$ cat config.mk
export PLATFORM = asap7
export DESIGN_NAME = master_req_fifo
export DESIGN_NICKNAME = d
export VERILOG_FILES = /design/src/rtl/master_req_pkg.sv /design/src/rtl/master_req_fifo_sync_fifo.sv /design/src/rtl/master_req_fifo.sv
export SDC_FILE = /design/constraint.sdc
export NUM_CORES = 1
export LEC_CHECK = 0
export BUFFER_PORTS_ARGS = -buffer_cell BUFx3_ASAP7_75t_R
export CAP_MARGIN = 25
export CORE_AREA = 1.5 1.5 28.3 28.5
export CORNER = TC
export CTS_CLUSTER_DIAMETER = 20
export CTS_CLUSTER_SIZE = 25
export DETAILED_ROUTE_END_ITERATION = 7
export DIE_AREA = 0 0 29.8 30
export HOLD_SLACK_MARGIN = 2.0
export PLACE_DENSITY = 0.64
export RECOVER_POWER = 25
export SYNTH_ARGS = -nofsm -noshare
export SYNTH_HDL_FRONTEND = slang
export SYNTH_SLANG_ARGS = --single-unit
$ cat constraint.sdc
# times in ps, capacitances in fF
create_clock -name clk -period 310 [get_ports clk]
set_input_delay 31 -clock clk [delete_from_list [all_inputs] [get_ports clk]]
set_output_delay 31 -clock clk [all_outputs]
set_load 5 [all_outputs]
$ cat src/rtl/master_req_pkg.sv
// Shared types for the per-master request buffer.
// Used by master_req_fifo and its testbench.
package master_req_pkg;

    localparam int MRF_ADDR_WIDTH = 32;
    localparam int MRF_DATA_WIDTH = 32;

    localparam logic CMD_READ  = 1'b0;
    localparam logic CMD_WRITE = 1'b1;

    typedef struct packed {
        logic [MRF_ADDR_WIDTH-1:0] addr;
        logic                      cmd;
        logic [MRF_DATA_WIDTH-1:0] wdata;
    } req_entry_t;

    typedef enum logic [1:0] {
        IDLE,
        ISSUE,
        WAIT_RESP
    } fsm_state_t;

endpackage

$ cat src/rtl/master_req_fifo_sync_fifo.sv
// Request storage: circular buffer with head and head+1 peek ports.
// DEPTH must be a power of two so pointers wrap naturally.
module sync_fifo #(
    parameter int WIDTH = 65,
    parameter int DEPTH = 4
) (
    input  logic                     clk,
    input  logic                     rst_n,
    input  logic                     i_push,
    input  logic                     i_pop,
    input  logic [WIDTH-1:0]         i_wdata,
    output logic [WIDTH-1:0]         o_head,
    output logic [WIDTH-1:0]         o_next,
    output logic                     o_full,
    output logic                     o_empty,
    output logic [$clog2(DEPTH):0]   o_count
);

    localparam int AW = $clog2(DEPTH);
    localparam int CW = AW + 1;

    logic [WIDTH-1:0] r_mem [DEPTH];
    logic [AW-1:0]    r_wr_ptr;
    logic [AW-1:0]    r_rd_ptr;
    logic [CW-1:0]    r_count;
    logic [AW-1:0]    w_rd_nxt;
    logic             w_push;
    logic             w_pop;

    assign o_full   = (r_count == CW'(DEPTH));
    assign o_empty  = (r_count == '0);
    assign o_count  = r_count;
    assign w_push   = i_push & ~o_full;
    assign w_pop    = i_pop & ~o_empty;
    assign w_rd_nxt = r_rd_ptr + AW'(1);
    assign o_head   = r_mem[r_rd_ptr];
    assign o_next   = r_mem[w_rd_nxt];

    always_ff @(posedge clk) begin
        if (w_push) begin
            r_mem[r_wr_ptr] <= i_wdata;
        end
    end

    always_ff @(posedge clk or negedge rst_n) begin
        if (!rst_n) begin
            r_wr_ptr <= '0;
            r_rd_ptr <= '0;
            r_count  <= '0;
        end else begin
            if (w_push) begin
                r_wr_ptr <= r_wr_ptr + AW'(1);
            end
            if (w_pop) begin
                r_rd_ptr <= w_rd_nxt;
            end
            case ({w_push, w_pop})
                2'b10:   r_count <= r_count + CW'(1);
                2'b01:   r_count <= r_count - CW'(1);
                default: r_count <= r_count;
            endcase
        end
    end

endmodule

$ cat src/rtl/master_req_fifo.sv
// Per-master request buffer replaying queued requests to the cross_bar.
// Optional MASTER_REQ_FIFO_STATS_EN adds saturating accept/stall counters.
module master_req_fifo
    import master_req_pkg::*;
#(
    parameter int ADDR_WIDTH = MRF_ADDR_WIDTH,
    parameter int DATA_WIDTH = MRF_DATA_WIDTH,
    parameter int DEPTH      = 4
) (
    input  logic                    clk,
    input  logic                    rst_n,
    input  logic                    m_req,
    input  logic [ADDR_WIDTH-1:0]   m_addr,
    input  logic                    m_cmd,
    input  logic [DATA_WIDTH-1:0]   m_wdata,
    output logic                    m_ack,
    output logic                    m_resp,
    output logic [DATA_WIDTH-1:0]   m_rdata,
    output logic                    xb_req,
    output logic [ADDR_WIDTH-1:0]   xb_addr,
    output logic                    xb_cmd,
    output logic [DATA_WIDTH-1:0]   xb_wdata,
    input  logic                    xb_ack,
    input  logic                    xb_resp,
    input  logic [DATA_WIDTH-1:0]   xb_rdata,
    output logic                    full,
    output logic                    empty,
    output logic [$clog2(DEPTH):0]  count
`ifdef MASTER_REQ_FIFO_STATS_EN
    ,
    output logic [15:0]             stat_accepted,
    output logic [15:0]             stat_stall
`endif
);

    localparam int CW = $clog2(DEPTH) + 1;
    localparam int EW = ADDR_WIDTH + 1 + DATA_WIDTH;

    fsm_state_t            r_state;
    fsm_state_t            w_state_nxt;
    logic [EW-1:0]         w_in;
    logic [EW-1:0]         w_head;
    logic [EW-1:0]         w_next;
    logic [EW-1:0]         w_sel;
    logic                  w_push;
    logic                  w_pop;
    logic                  w_load;
    logic                  w_resp;
    logic                  w_deep;
    logic                  w_more;
    logic                  w_full;
    logic                  w_empty;
    logic [CW-1:0]         w_count;
    logic [ADDR_WIDTH-1:0] r_xb_addr;
    logic                  r_xb_cmd;
    logic [DATA_WIDTH-1:0] r_xb_wdata;
    logic                  r_m_resp;
    logic [DATA_WIDTH-1:0] r_m_rdata;

    assign w_in   = {m_addr, m_cmd, m_wdata};
    // Acceptance looks only at full: a pop in the same cycle never frees a slot early.
    assign w_push = m_req & ~w_full;
    assign w_deep = (w_count > CW'(1));
    assign w_more = w_deep | w_push;

    sync_fifo #(
        .WIDTH (EW),
        .DEPTH (DEPTH)
    ) u_fifo (
        .clk     (clk),
        .rst_n   (rst_n),
        .i_push  (w_push),
        .i_pop   (w_pop),
        .i_wdata (w_in),
        .o_head  (w_head),
        .o_next  (w_next),
        .o_full  (w_full),
        .o_empty (w_empty),
        .o_count (w_count)
    );

    always_comb begin
        w_state_nxt = r_state;
        w_pop       = 1'b0;
        w_load      = 1'b0;
        w_resp      = 1'b0;
        w_sel       = w_in;
        unique case (r_state)
            IDLE: begin
                if (!w_empty || w_push) begin
                    w_state_nxt = ISSUE;
                    w_load      = 1'b1;
                    w_sel       = w_empty ? w_in : w_head;
                end
            end
            ISSUE: begin
                if (xb_ack) begin
                    if (r_xb_cmd == CMD_WRITE) begin
                        w_pop       = 1'b1;
                        w_load      = w_more;
                        w_sel       = w_deep ? w_next : w_in;
                        w_state_nxt = w_more ? ISSUE : IDLE;
                    end else begin
                        w_state_nxt = WAIT_RESP;
                    end
                end
            end
            WAIT_RESP: begin
                if (xb_resp) begin
                    w_pop       = 1'b1;
                    w_resp      = 1'b1;
                    w_load      = w_more;
                    w_sel       = w_deep ? w_next : w_in;
                    w_state_nxt = w_more ? ISSUE : IDLE;
                end
            end
            default: w_state_nxt = IDLE;
        endcase
    end

    always_ff @(posedge clk or negedge rst_n) begin
        if (!rst_n) begin
            r_state    <= IDLE;
            r_xb_addr  <= '0;
            r_xb_cmd   <= 1'b0;
            r_xb_wdata <= '0;
            r_m_resp   <= 1'b0;
            r_m_rdata  <= '0;
        end else begin
            r_state  <= w_state_nxt;
            r_m_resp <= w_resp;
            if (w_resp) begin
                r_m_rdata <= xb_rdata;
            end
            if (w_load) begin
                {r_xb_addr, r_xb_cmd, r_xb_wdata} <= w_sel;
            end
        end
    end

    assign m_ack    = w_push;
    assign m_resp   = r_m_resp;
    assign m_rdata  = r_m_rdata;
    assign xb_req   = (r_state == ISSUE);
    assign xb_addr  = r_xb_addr;
    assign xb_cmd   = r_xb_cmd;
    assign xb_wdata = r_xb_wdata;
    assign full     = w_full;
    assign empty    = w_empty;
    assign count    = w_count;

`ifdef MASTER_REQ_FIFO_STATS_EN
    logic [15:0] r_stat_acc;
    logic [15:0] r_stat_stall;

    always_ff @(posedge clk or negedge rst_n) begin
        if (!rst_n) begin
            r_stat_acc   <= '0;
            r_stat_stall <= '0;
        end else begin
            if (w_push && (r_stat_acc != 16'hFFFF)) begin
                r_stat_acc <= r_stat_acc + 16'd1;
            end
            if (m_req && w_full && (r_stat_stall != 16'hFFFF)) begin
                r_stat_stall <= r_stat_stall + 16'd1;
            end
        end
    end

    assign stat_accepted = r_stat_acc;
    assign stat_stall    = r_stat_stall;
`endif

endmodule

==> results of run 1 <==
-- layout by cell type, fill, tap and decap left out, types with 43 or more instances in the layout --
cell type / n
AO21x1: 476
DFFHQNx1: 260
OA21x2: 65
INVx1: 293
AND4x1: 59
TIEHIx1: 107
NAND2x1: 209
OA211x2: 201
DFFASRHQNx1: 107
AO221x1: 56
BUFx2: 294
AND2x2: 43
NOR2x1: 257
BUFx3: 241
-- through the flow --
stage                     setup slack [ps]  TNS (ps)  total power, W  utilization
after floorplan                      20.90         0        0.007864            -
after global placement               13.99         0        0.008689       0.4327
after detailed placement             9.676         0        0.008751       0.4327
after CTS                           -9.249    -26.82        0.009723       0.4711
after global routing                -4.298    -4.374         0.01012       0.4743
final                                1.086         0        0.009761       0.4743
-- state kept, by name, summed over array words and instances, names as in the netlist --
signal           flops
xb_wdata            32
m_rdata             32
r_state              2
m_resp               1
u_fifo.o_count       3
xb_cmd               1
u_fifo.r_wr_ptr      2
xb_addr             32
u_fifo.r_rd_ptr      2
u_fifo.r_mem       260
-- area by class of cell --
type / count / share of cell area
Multi-Input combinational cell: 1440 / 0.4097
Timing Repair inverter: 1 / 0.0001717
Timing Repair Buffer: 583 / 0.1529
Sequential cell: 367 / 0.3427
Clock buffer: 31 / 0.01923
Clock inverter: 1 / 0.0009445
Tie cell: 107 / 0.01378
Tap cell: 248 / 0.02129
Inverter: 300 / 0.03928
-- repair_timing --
| item | 4_1_cts | 5_1_grt |
|---|---|---|
| resized for setup | 10 | 28 |
| setup buffers | 4 | 10 |
| pin swaps | 1 | 7 |
| hold endpoints to repair | 385 | 2 |
| cloned | 0 | 2 |
| hold buffers | 273 | 2 |
| setup endpoints to repair | 3 | 118 |
-- cell families after synthesis --
logic type	after synthesis	synth area share
compound gates	832	0.2951
simple gates	603	0.1899
buf+inv	494	0.1037
flops	367	0.4084
xor+xnor	5	0.002814
other cells	1	0.0001535
-- per-layer routing --
| layer | up-vias | part of all wire |
|---|---|---|
| M5 | 3 | 0.029 |
| M6 | 2 | 0 |
| M7 | - | 0.0011 |
| M4 | 179 | 0.093 |
| M2 | 12080 | 0.39 |
| M1 | 8668 | - |
| M3 | 1221 | 0.49 |
-- worst paths after layout --
path                                            end  slack [ps]  cells after the start
worst max-delay path            u_fifo.r_mem[3][20]           1                      6
worst min-delay path            u_fifo.r_mem[1][17]           4                      4
worst max register to register  u_fifo.r_mem[3][20]           1                      6
worst min register to register   u_fifo.r_mem[3][2]          69                      2
max in group asynchronous         u_fifo.o_count[2]         200                      5
min in group asynchronous              xb_wdata[26]          29                      5
-- report_power, final --
group	switching, W	total, W	internal, W
clock network	0.000473	0.000901	0.000428
registers	0.000557	0.00322	0.00266
logic	0.00281	0.00564	0.00283
-- worst register-to-register path: stages (launching register included) --
cell	delay, ps
DFFASRHQNx1	84
NAND2x2	21
OA21x2	27
BUFx3	26
BUFx6f	30
AND4x1	88
AO21x1	19
==> qor.txt, run 1 <==
STA
---------------------------------------------------------------------------
Final worst hold slack                                             4.266 ps
Final-report hold violation count                                         0
Final count of negative-setup-slack endpoints                             0
Slew at the pin closest to its max-slew limit                      161.0 ps
Relative slew slack                                                  0.4969
Ratio of final minimum period to clock period                        0.9965
Fmax achieved                                                      3237 MHz
Clock Skews                                                        8.783 ps
Max-slew violation count                                                  0
Final min period                                                   308.9 ps
Unrepaired setup endpoints after global routing                         yes

CLOCKING
---------------------------------------------------------------------------
Clock Tree Buf Depth                                                      3
Clock-pin slew on the worst setup and hold paths                      20 ps
Maximum level of the CTS H-tree                                           1
Clock tree from TritonCTS                                             built
Number of clock buffers inserted by TritonCTS                            18
Insertion delay to the later sink of the worst-skew pair              90 ps
Number of clock sinks                                                   367
Root buffer selected by CTS                                           BUFx8

SYNTHESIS
---------------------------------------------------------------------------
Unique masters post-synth                                                37
Ys async rst share                                                   0.2916
Warning count from the yosys run                                          1
Most frequent cell after synthesis                                   AO21x1
Share of the synthesized area in the top cell type                   0.2660
Top_reg_cell synth                                                 DFFHQNx1
Ranking of synthesized cells by instance count                 AO21x1, INVx1, DFFHQNx1, NOR2x1, NAND2x1
Cell types with the largest area share after synthesis         DFFHQNx1, AO21x1, DFFASRHQNx1, OA211x2, NOR2x1
Post-Syn Area                                                     285.0 um2
Synth area leader                                                  DFFHQNx1
Synthesized area divided by synthesized cell count               0.1238 um2
Instance count of the mapped netlist                                   2302
Flops & latches, synth                                                  367
Part of the Yosys area used for sequential elements                  0.4084

GLOBAL ROUTING
---------------------------------------------------------------------------
M3 capacity usage during global routing                              0.1899
Global-route M4 utilization                                         0.01924
M2 GRT Util                                                          0.2092
GR Util All Layers                                                  0.08996
Global-route layer with the greatest usage                               M2
Number of global-route vias before repair                             20470
Leftover overflow at the end of global routing                            0
First-pass GRT wire length                                         10.62 mm
Maximum number of pins on one net before global-route repair             85

POWER
---------------------------------------------------------------------------
LEAKAGE                                                            271.7 nW
Worst IR drop on VDD                                               8.702 mV
Power density cells                                            28740 nW/um2

DRT
---------------------------------------------------------------------------
Routed wl M3                                                       3.398 mm
Per-cell via count in the routed design                               7.199
Number of iterations in the first detailed-routing pass                   6
Routed wire length                                                 6.995 mm
Routed wl M4                                                         651 um
Via count of the routed design                                        22160
Wire length per cell after detailed routing                        2.273 um
Total DRC errors in the routed layout                                     0
Routed M2 length                                                   2.735 mm
DRT iter0 DRCs                                                          587
Antenna Violating Nets Remaining                                          0

PLACE
---------------------------------------------------------------------------
Routability Congestion                                               0.5506
Count of buffers inserted at the top-level ports                        206
Area after DPL                                                    309.8 um2
Placed Cells                                                           2755
Post-detail-place hpwl                                             4.403 mm

SETUP PATH
---------------------------------------------------------------------------
Kind of critical path                                          flip-flop to flip-flop
Worst path slowest cell                                         DFFASRHQNx1
Critical path required time                                          387 ps
CP cell instances                                              NAND2x2, OA21x2, BUFx3, BUFx6f, AND4x1, AO21x1
Startpoint kind of the worst setup timing path                    flip-flop
Nature of the critical path endpoint                              flip-flop
Worst Path Max Fanout                                                    42
Worst Path Buf+Inv                                                        2
Data arrival time of the critical path                               386 ps
Worst stage delay on the critical path                                84 ps
Worst setup startpoint                                         u_fifo.o_count[0]
Critical register-to-register path startpoint                  u_fifo.o_count[0]
Cell family with the largest share of critical-path delay        flip-flops

FINAL LAYOUT
---------------------------------------------------------------------------
Finished layout cell area                                         339.6 um2
Layout filler cell count                                               3616
Area added between synthesis and finish                              19.16%
Non-filler cells in the finished layout                                3078
Area of the multi-input gates                                     139.1 um2
Ant diodes                                                                0
Sequential cell area                                              116.4 um2
Final Net Count                                                        2920
Share of post-route cells with drive strength above 1                0.3382

FLOORPLAN
---------------------------------------------------------------------------
Core region area                                                  715.9 um2
Die height                                                            30 um
Full die area                                                     894.0 um2
Top-Level Pins                                                          207
Die boundary width                                                 29.80 um
Cell Rows                                                                99
Starting Density                                                     0.3981

RUN STATUS
---------------------------------------------------------------------------
Run status                                                     complete, no violations

MIN PATH
---------------------------------------------------------------------------
Launch point of the worst hold path                             m_wdata[17]
Hold WC Path Type                                              input pin to flip-flop

RUN
---------------------------------------------------------------------------
Count of max-cap constraint violations                                    0

No activity file was read; power rests on OpenSTA's default activity.
==> inputs of run 2 (changes only) <==
clock period = 345 ps   (was 310 ps; I/O delays follow)
==> run 2 against run 1 <==
  * Critical path depth rose by 2
  * Routed wire length fell by 0.64%
  * Critical path type unchanged
  * Worst hold slack improved by 0.65 ps
  * Largest cell class unchanged
  * Register-to-register slack improved by 5 ps
  * Non-clock buffer count fell by 8
  * Cell area fell by 1.0%
  * Setup slack improved by 4.7 ps
==> qor.txt, run 2 (same netlist as run 1, synthesis figures left out) <==
CLOCKING
-------------------------------------------------------------------------------------
Number of clock sinks                                                             367
Clock Tree Buf Depth                                                                3
Root buffer selected by CTS                                                     BUFx8
Clock-pin slew on the worst setup and hold paths                                25 ps
Number of clock buffers inserted by TritonCTS                                      18
Insertion delay to the later sink of the worst-skew pair                        93 ps
Maximum level of the CTS H-tree                                                     1
Clock tree from TritonCTS                                                       built

FLOORPLAN
-------------------------------------------------------------------------------------
Die height                                                                      30 um
Core region area                                                            715.9 um2
Full die area                                                               894.0 um2
Cell Rows                                                                          99
Starting Density                                                               0.3981
Die boundary width                                                           29.80 um
Top-Level Pins                                                                    207

SETUP PATH
-------------------------------------------------------------------------------------
Register-to-register setup slack                                                 6 ps
Worst Path Buf+Inv                                                                  3
Capturing element of the worst setup path                                u_fifo.r_mem[2][33]
Worst Path Max Fanout                                                              76
Critical path required time                                                    428 ps
Startpoint kind of the worst setup timing path                              flip-flop
Reg-to-reg endpoint                                                      u_fifo.r_mem[2][33]
Count of cells along the worst register-to-register path                            8
Cell family with the largest share of critical-path delay                buffers and inverters
Worst setup startpoint                                                   u_fifo.o_count[1]
Critical register-to-register path startpoint                            u_fifo.o_count[1]
Worst stage delay on the critical path                                          66 ps
Total stage count of the critical path                                              8
Worst path slowest cell                                                   DFFASRHQNx1
Data arrival time of the critical path                                         422 ps
Kind of critical path                                                    flip-flop to flip-flop
CP cell instances                                                        BUFx3, NAND2x2, OA21x2, AND3x2, BUFx24, NOR2x1, AO21x1, BUFx2
Nature of the critical path endpoint                                        flip-flop

STA
-------------------------------------------------------------------------------------
Ratio of final minimum period to clock period                                  0.9831
Max-slew violation count                                                            0
Unrepaired setup endpoints after global routing                                    no
Final min period                                                             339.2 ps
Fmax achieved                                                                2948 MHz
Relative slew slack                                                            0.4757
Slew at the pin closest to its max-slew limit                                167.8 ps
Sum of negative setup slack                                                      0 ps
Final count of negative-setup-slack endpoints                                       0
Final-report hold violation count                                                   0
Clock Skews                                                                  10.60 ps

DRT
-------------------------------------------------------------------------------------
Routed M2 length                                                             2.678 mm
Routed wl M3                                                                 3.438 mm
Routed wire length                                                           6.950 mm
Routed wl M4                                                                   667 um
Total DRC errors in the routed layout                                               0
DRT iter0 DRCs                                                                    594
Per-cell via count in the routed design                                         7.258
Antenna Violating Nets Remaining                                                    0
Number of iterations in the first detailed-routing pass                             6
Wire length per cell after detailed routing                                  2.267 um
Via count of the routed design                                                  22250

FINAL LAYOUT
-------------------------------------------------------------------------------------
Sequential cell area                                                        116.4 um2
Final Net Count                                                                  2911
Area added between synthesis and finish                                        17.93%
Area of the multi-input gates                                               139.0 um2
Layout filler cell count                                                         3630
Most frequent standard cell in the layout excluding fill and tap cells         AO21x1
Ant diodes                                                                          0
Reg with most FFs                                                        u_fifo.r_mem
Share of post-route cells with drive strength above 1                          0.3350
Commonest non-fill, non-tap cells in the layout                          AO21x1, BUFx2, INVx1
Flip-flop count of the largest register, all copies and words added               260

PLACE
-------------------------------------------------------------------------------------
Count of buffers inserted at the top-level ports                                  206
Post-detail-place hpwl                                                       4.341 mm
Routability Congestion                                                         0.5483

POWER
-------------------------------------------------------------------------------------
Power density cells                                                      25950 nW/um2
Worst IR drop on VDD                                                         8.297 mV
Overall power after layout                                                 0.008720 W
LEAKAGE                                                                      264.6 nW

GLOBAL ROUTING
-------------------------------------------------------------------------------------
Leftover overflow at the end of global routing                                      0
Number of global-route vias before repair                                       20220
GR Util All Layers                                                            0.08992
Maximum number of pins on one net before global-route repair                      101
First-pass GRT wire length                                                   10.59 mm

RUN STATUS
-------------------------------------------------------------------------------------
Run status                                                               complete, no violations

MIN PATH
-------------------------------------------------------------------------------------
Hold WC Path Type                                                        input pin to flip-flop

RUN
-------------------------------------------------------------------------------------
Count of max-cap constraint violations                                              0

## run 2: cell types whose count changed in the layout (fill, tap and decap cells not counted), moves of 2 or more
cell     before  now
BUFx3       241  200
BUFx2       294  342
BUFx12f       8    1
BUFx10        7    5
BUFx6f       41   33
## run 2: layout make-up
type                    count  share of cell area
inverters                 300             0.03944
multi-input cells        1440              0.4137
flip-flops and latches    367              0.3463
clock buffers              28             0.01879
clock inverters             1           0.0009544
repair buffers            575              0.1454
well taps                 248             0.02152
tie cells                 107             0.01393
## run 2: worst reg2reg max path: cells and delay by family (launching register included)
family | cells | stage delay [ps]
buffers and inverters | 3 | 88
flip-flops | 1 | 66
AO/OA/AOI/OAI | 2 | 61
AND/OR/NAND/NOR | 3 | 115
## run 2: report_power, final
group          internal, W  switching, W  total (W)
Clock             0.000376      0.000425   0.000801
Combinational      0.00250       0.00253    0.00503
Sequential         0.00239      0.000500    0.00289
## run 2: stage by stage
stage / utilization / hold slack, ps / area (um2) / worst slack (ps) / std cells
after floorplan: - / 13.34 / 289.6 / 55.90 / 2408
after global placement: 0.4296 / 58.92 / 307.6 / 29.74 / 2734
after detailed placement: 0.4296 / 59.87 / 307.6 / 27.65 / 2734
after CTS: 0.4690 / 2.047 / 335.7 / 1.351 / 3058
after global routing: 0.4694 / 2.037 / 336.1 / 1.187 / 3066
final: 0.4694 / 4.921 / 336.1 / 5.814 / 3066
## run 2: how the worst min path moves through the flow
| stage | slack [ps] | cells after the start | from | endpoint |
|---|---|---|---|---|
| global placement | 59 | 1 | rst_n | xb_addr[6] |
| finish | 5 | 4 | m_addr[17] | u_fifo.r_mem[2][50] |
| detailed placement | 60 | 1 | rst_n | xb_addr[6] |
| floorplan | 13 | 0 | rst_n | m_rdata[0] |
| global route | 2 | 4 | m_addr[17] | u_fifo.r_mem[2][50] |
| CTS | 2 | 4 | m_wdata[21] | u_fifo.r_mem[2][21] |
## run 2: metal layers
| metal | track usage | part of all wire |
|---|---|---|
| M2 | 0.2110 | 0.39 |
| M3 | 0.1910 | 0.49 |
| M4 | 0.01801 | 0.096 |
| M5 | 0.01533 | 0.024 |
| M6 | 0 | 0 |
| M7 | 0 | 0 |
## run 2: what timing repair did
action,4_1_cts,5_1_grt
hold endpoints to repair,388,7
hold buffers,294,5
setup endpoints to repair,1,10
gates resized for setup,1,7
gates cloned,0,0
setup buffers,1,3
pin swaps,0,1
==> inputs of run 3 (changes only) <==
HOLD_SLACK_MARGIN = 10.0   (was 2.0)
==> run 3 against run 2 <==
  * Via count is 1.0% higher
  * Largest power group unchanged
  * First-iteration DRC count is 1.3% higher
  * Sequential cell count stayed put
  * Critical path type unchanged
  * Global-route usage is 0.11 points higher
  * Cell area is 1.5% higher
  * Non-clock buffer count is 70 higher
  * Sequential share of layout area is 0.50 points lower
==> qor.txt, run 3 (same netlist as run 1, synthesis figures left out) <==
RUN STATUS
-------------------------------------------------------------------------------------
Run status                                                               complete, no violations

FLOORPLAN
-------------------------------------------------------------------------------------
Core region area                                                            715.9 um2
Cell Rows                                                                          99
Die boundary width                                                           29.80 um
Top-Level Pins                                                                    207
Starting Density                                                               0.3981
Die height                                                                      30 um
Full die area                                                               894.0 um2

FINAL LAYOUT
-------------------------------------------------------------------------------------
Commonest non-fill, non-tap cells in the layout                          AO21x1, BUFx2, INVx1
Layout filler cell count                                                         3642
Flip-flop count of the largest register, all copies and words added               260
Finished layout cell area                                                   341.0 um2
Ant diodes                                                                          0
Area added between synthesis and finish                                        19.65%
Most frequent standard cell in the layout excluding fill and tap cells         AO21x1
Share of post-route cells with drive strength above 1                          0.3511
Final Net Count                                                                  2981
Reg with most FFs                                                        u_fifo.r_mem

STA
-------------------------------------------------------------------------------------
Unrepaired setup endpoints after global routing                                    no
Ratio of final minimum period to clock period                                  0.9743
Final-report hold violation count                                                   0
Slew at the pin closest to its max-slew limit                                170.3 ps
Relative slew slack                                                            0.4677
Final worst hold slack                                                       17.18 ps
Sum of negative setup slack                                                      0 ps
Clock Skews                                                                  11.33 ps
Fmax achieved                                                                2975 MHz
Final count of negative-setup-slack endpoints                                       0
Max-slew violation count                                                            0
Final min period                                                             336.2 ps

GLOBAL ROUTING
-------------------------------------------------------------------------------------
Maximum number of pins on one net before global-route repair                      101
Number of global-route vias before repair                                       20530
Leftover overflow at the end of global routing                                      0
GR Util All Layers                                                            0.09102
First-pass GRT wire length                                                   10.72 mm

SETUP PATH
-------------------------------------------------------------------------------------
Worst stage delay on the critical path                                          67 ps
Critical path required time                                                    428 ps
Nature of the critical path endpoint                                        flip-flop
Kind of critical path                                                    flip-flop to flip-flop
Data arrival time of the critical path                                         419 ps
Startpoint kind of the worst setup timing path                              flip-flop
Worst path slowest cell                                                   DFFASRHQNx1
Worst Path Max Fanout                                                              25
CP cell instances                                                        BUFx3, NAND2x2, OA21x2, AND3x4, BUFx6f, NOR2x1, AO21x1, BUFx2

PLACE
-------------------------------------------------------------------------------------
Post-detail-place hpwl                                                       4.341 mm
Count of buffers inserted at the top-level ports                                  206
Area after DPL                                                              307.6 um2
Routability Congestion                                                         0.5483

DRT
-------------------------------------------------------------------------------------
Per-cell via count in the routed design                                         7.169
Number of iterations in the first detailed-routing pass                             4
Antenna Violating Nets Remaining                                                    0
Routed wire length                                                           7.016 mm
Via count of the routed design                                                  22480
DRT iter0 DRCs                                                                    602
Total DRC errors in the routed layout                                               0
Wire length per cell after detailed routing                                  2.237 um

POWER
-------------------------------------------------------------------------------------
Worst IR drop on VDD                                                         8.441 mV
LEAKAGE                                                                      270.8 nW
Power density cells                                                      25730 nW/um2

CLOCKING
-------------------------------------------------------------------------------------
Clock tree from TritonCTS                                                       built
Insertion delay to the later sink of the worst-skew pair                        93 ps
Clock Tree Buf Depth                                                                3
Clock-pin slew on the worst setup and hold paths                                28 ps
Root buffer selected by CTS                                                     BUFx8
Number of clock buffers inserted by TritonCTS                                      18
Number of clock sinks                                                             367
Maximum level of the CTS H-tree                                                     1

RUN
-------------------------------------------------------------------------------------
Count of max-cap constraint violations                                              0

MIN PATH
-------------------------------------------------------------------------------------
Hold WC Path Type                                                        input pin to flip-flop

run 3: worst max-delay path, delay by kind of cell (launching register included):
| kind | cells | cell delay, ps |
|---|---|---|
| buffers and inverters | 3 | 94 |
| and+or+nand+nor | 3 | 83 |
| DFF | 1 | 67 |
| AOI/OAI and AO/OA | 2 | 56 |
run 3: power breakdown:
part           internal [W]  switching, W  total, W  leakage (nW)
Clock              0.000376      0.000426  0.000802          9.66
Combinational       0.00254       0.00254   0.00508           183
Sequential          0.00239      0.000500   0.00289          78.2
run 3: path summary, 6_finish.rpt:
kind | from | to | slack [ps] | cells past startpoint
max in group asynchronous | rst_n | xb_wdata[13] | 245 | 5
min in group asynchronous | rst_n | xb_addr[14] | 40 | 5
worst min register to register | u_fifo.r_mem[3][4] | u_fifo.r_mem[3][4] | 69 | 2
worst max-delay path | u_fifo.o_count[1] | u_fifo.r_mem[1][26] | 9 | 8
worst max register to register | u_fifo.o_count[1] | u_fifo.r_mem[1][26] | 9 | 8
worst min-delay path | m_addr[28] | u_fifo.r_mem[0][61] | 17 | 5
run 3: what timing repair did:
| action | 4_1_cts | 5_1_grt |
|---|---|---|
| cloned | 0 | 0 |
| endpoints found under the hold margin | 389 | 0 |
| setup buffers | 1 | 4 |
| endpoints found under the setup margin | 1 | 9 |
| pin swaps | 0 | 1 |
| hold buffers | 368 | 0 |
| resized for setup | 1 | 3 |
run 3: metrics by stage:
step / utilization / instances / total power [W] / worst slack, ps
finish: 0.4763 / 3136 / 0.008775 / 8.850
global route: 0.4763 / 3136 / 0.009097 / 1.705
CTS: 0.4765 / 3132 / 0.008795 / 1.351
detailed placement: 0.4296 / 2734 / 0.007804 / 27.65
global placement: 0.4296 / 2734 / 0.007742 / 29.74
floorplan: - / 2408 / 0.007066 / 55.90
run 3: final cells by class:
class                   count  area [um2]  area share
clock buffers              28       6.313     0.01851
clock inverters             1      0.3208   0.0009407
inverters                 300       13.25     0.03887
multi-input cells        1440       139.0      0.4077
flip-flops and latches    367       116.4      0.3413
well taps                 248       7.232     0.02121
tie cells                 107       4.680     0.01373
repair buffers            645       53.77      0.1577
run 3: routing by layer:
layer / vias up / routed length [um] / GRT usage
M7: - / 0 / 0
M6: 0 / 0 / 0
M5: 0 / 175 / 0.01591
M4: 169 / 682 / 0.01835
M3: 1256 / 3483 / 0.1946
M2: 12270 / 2675 / 0.2117
M1: 8787 / - / -
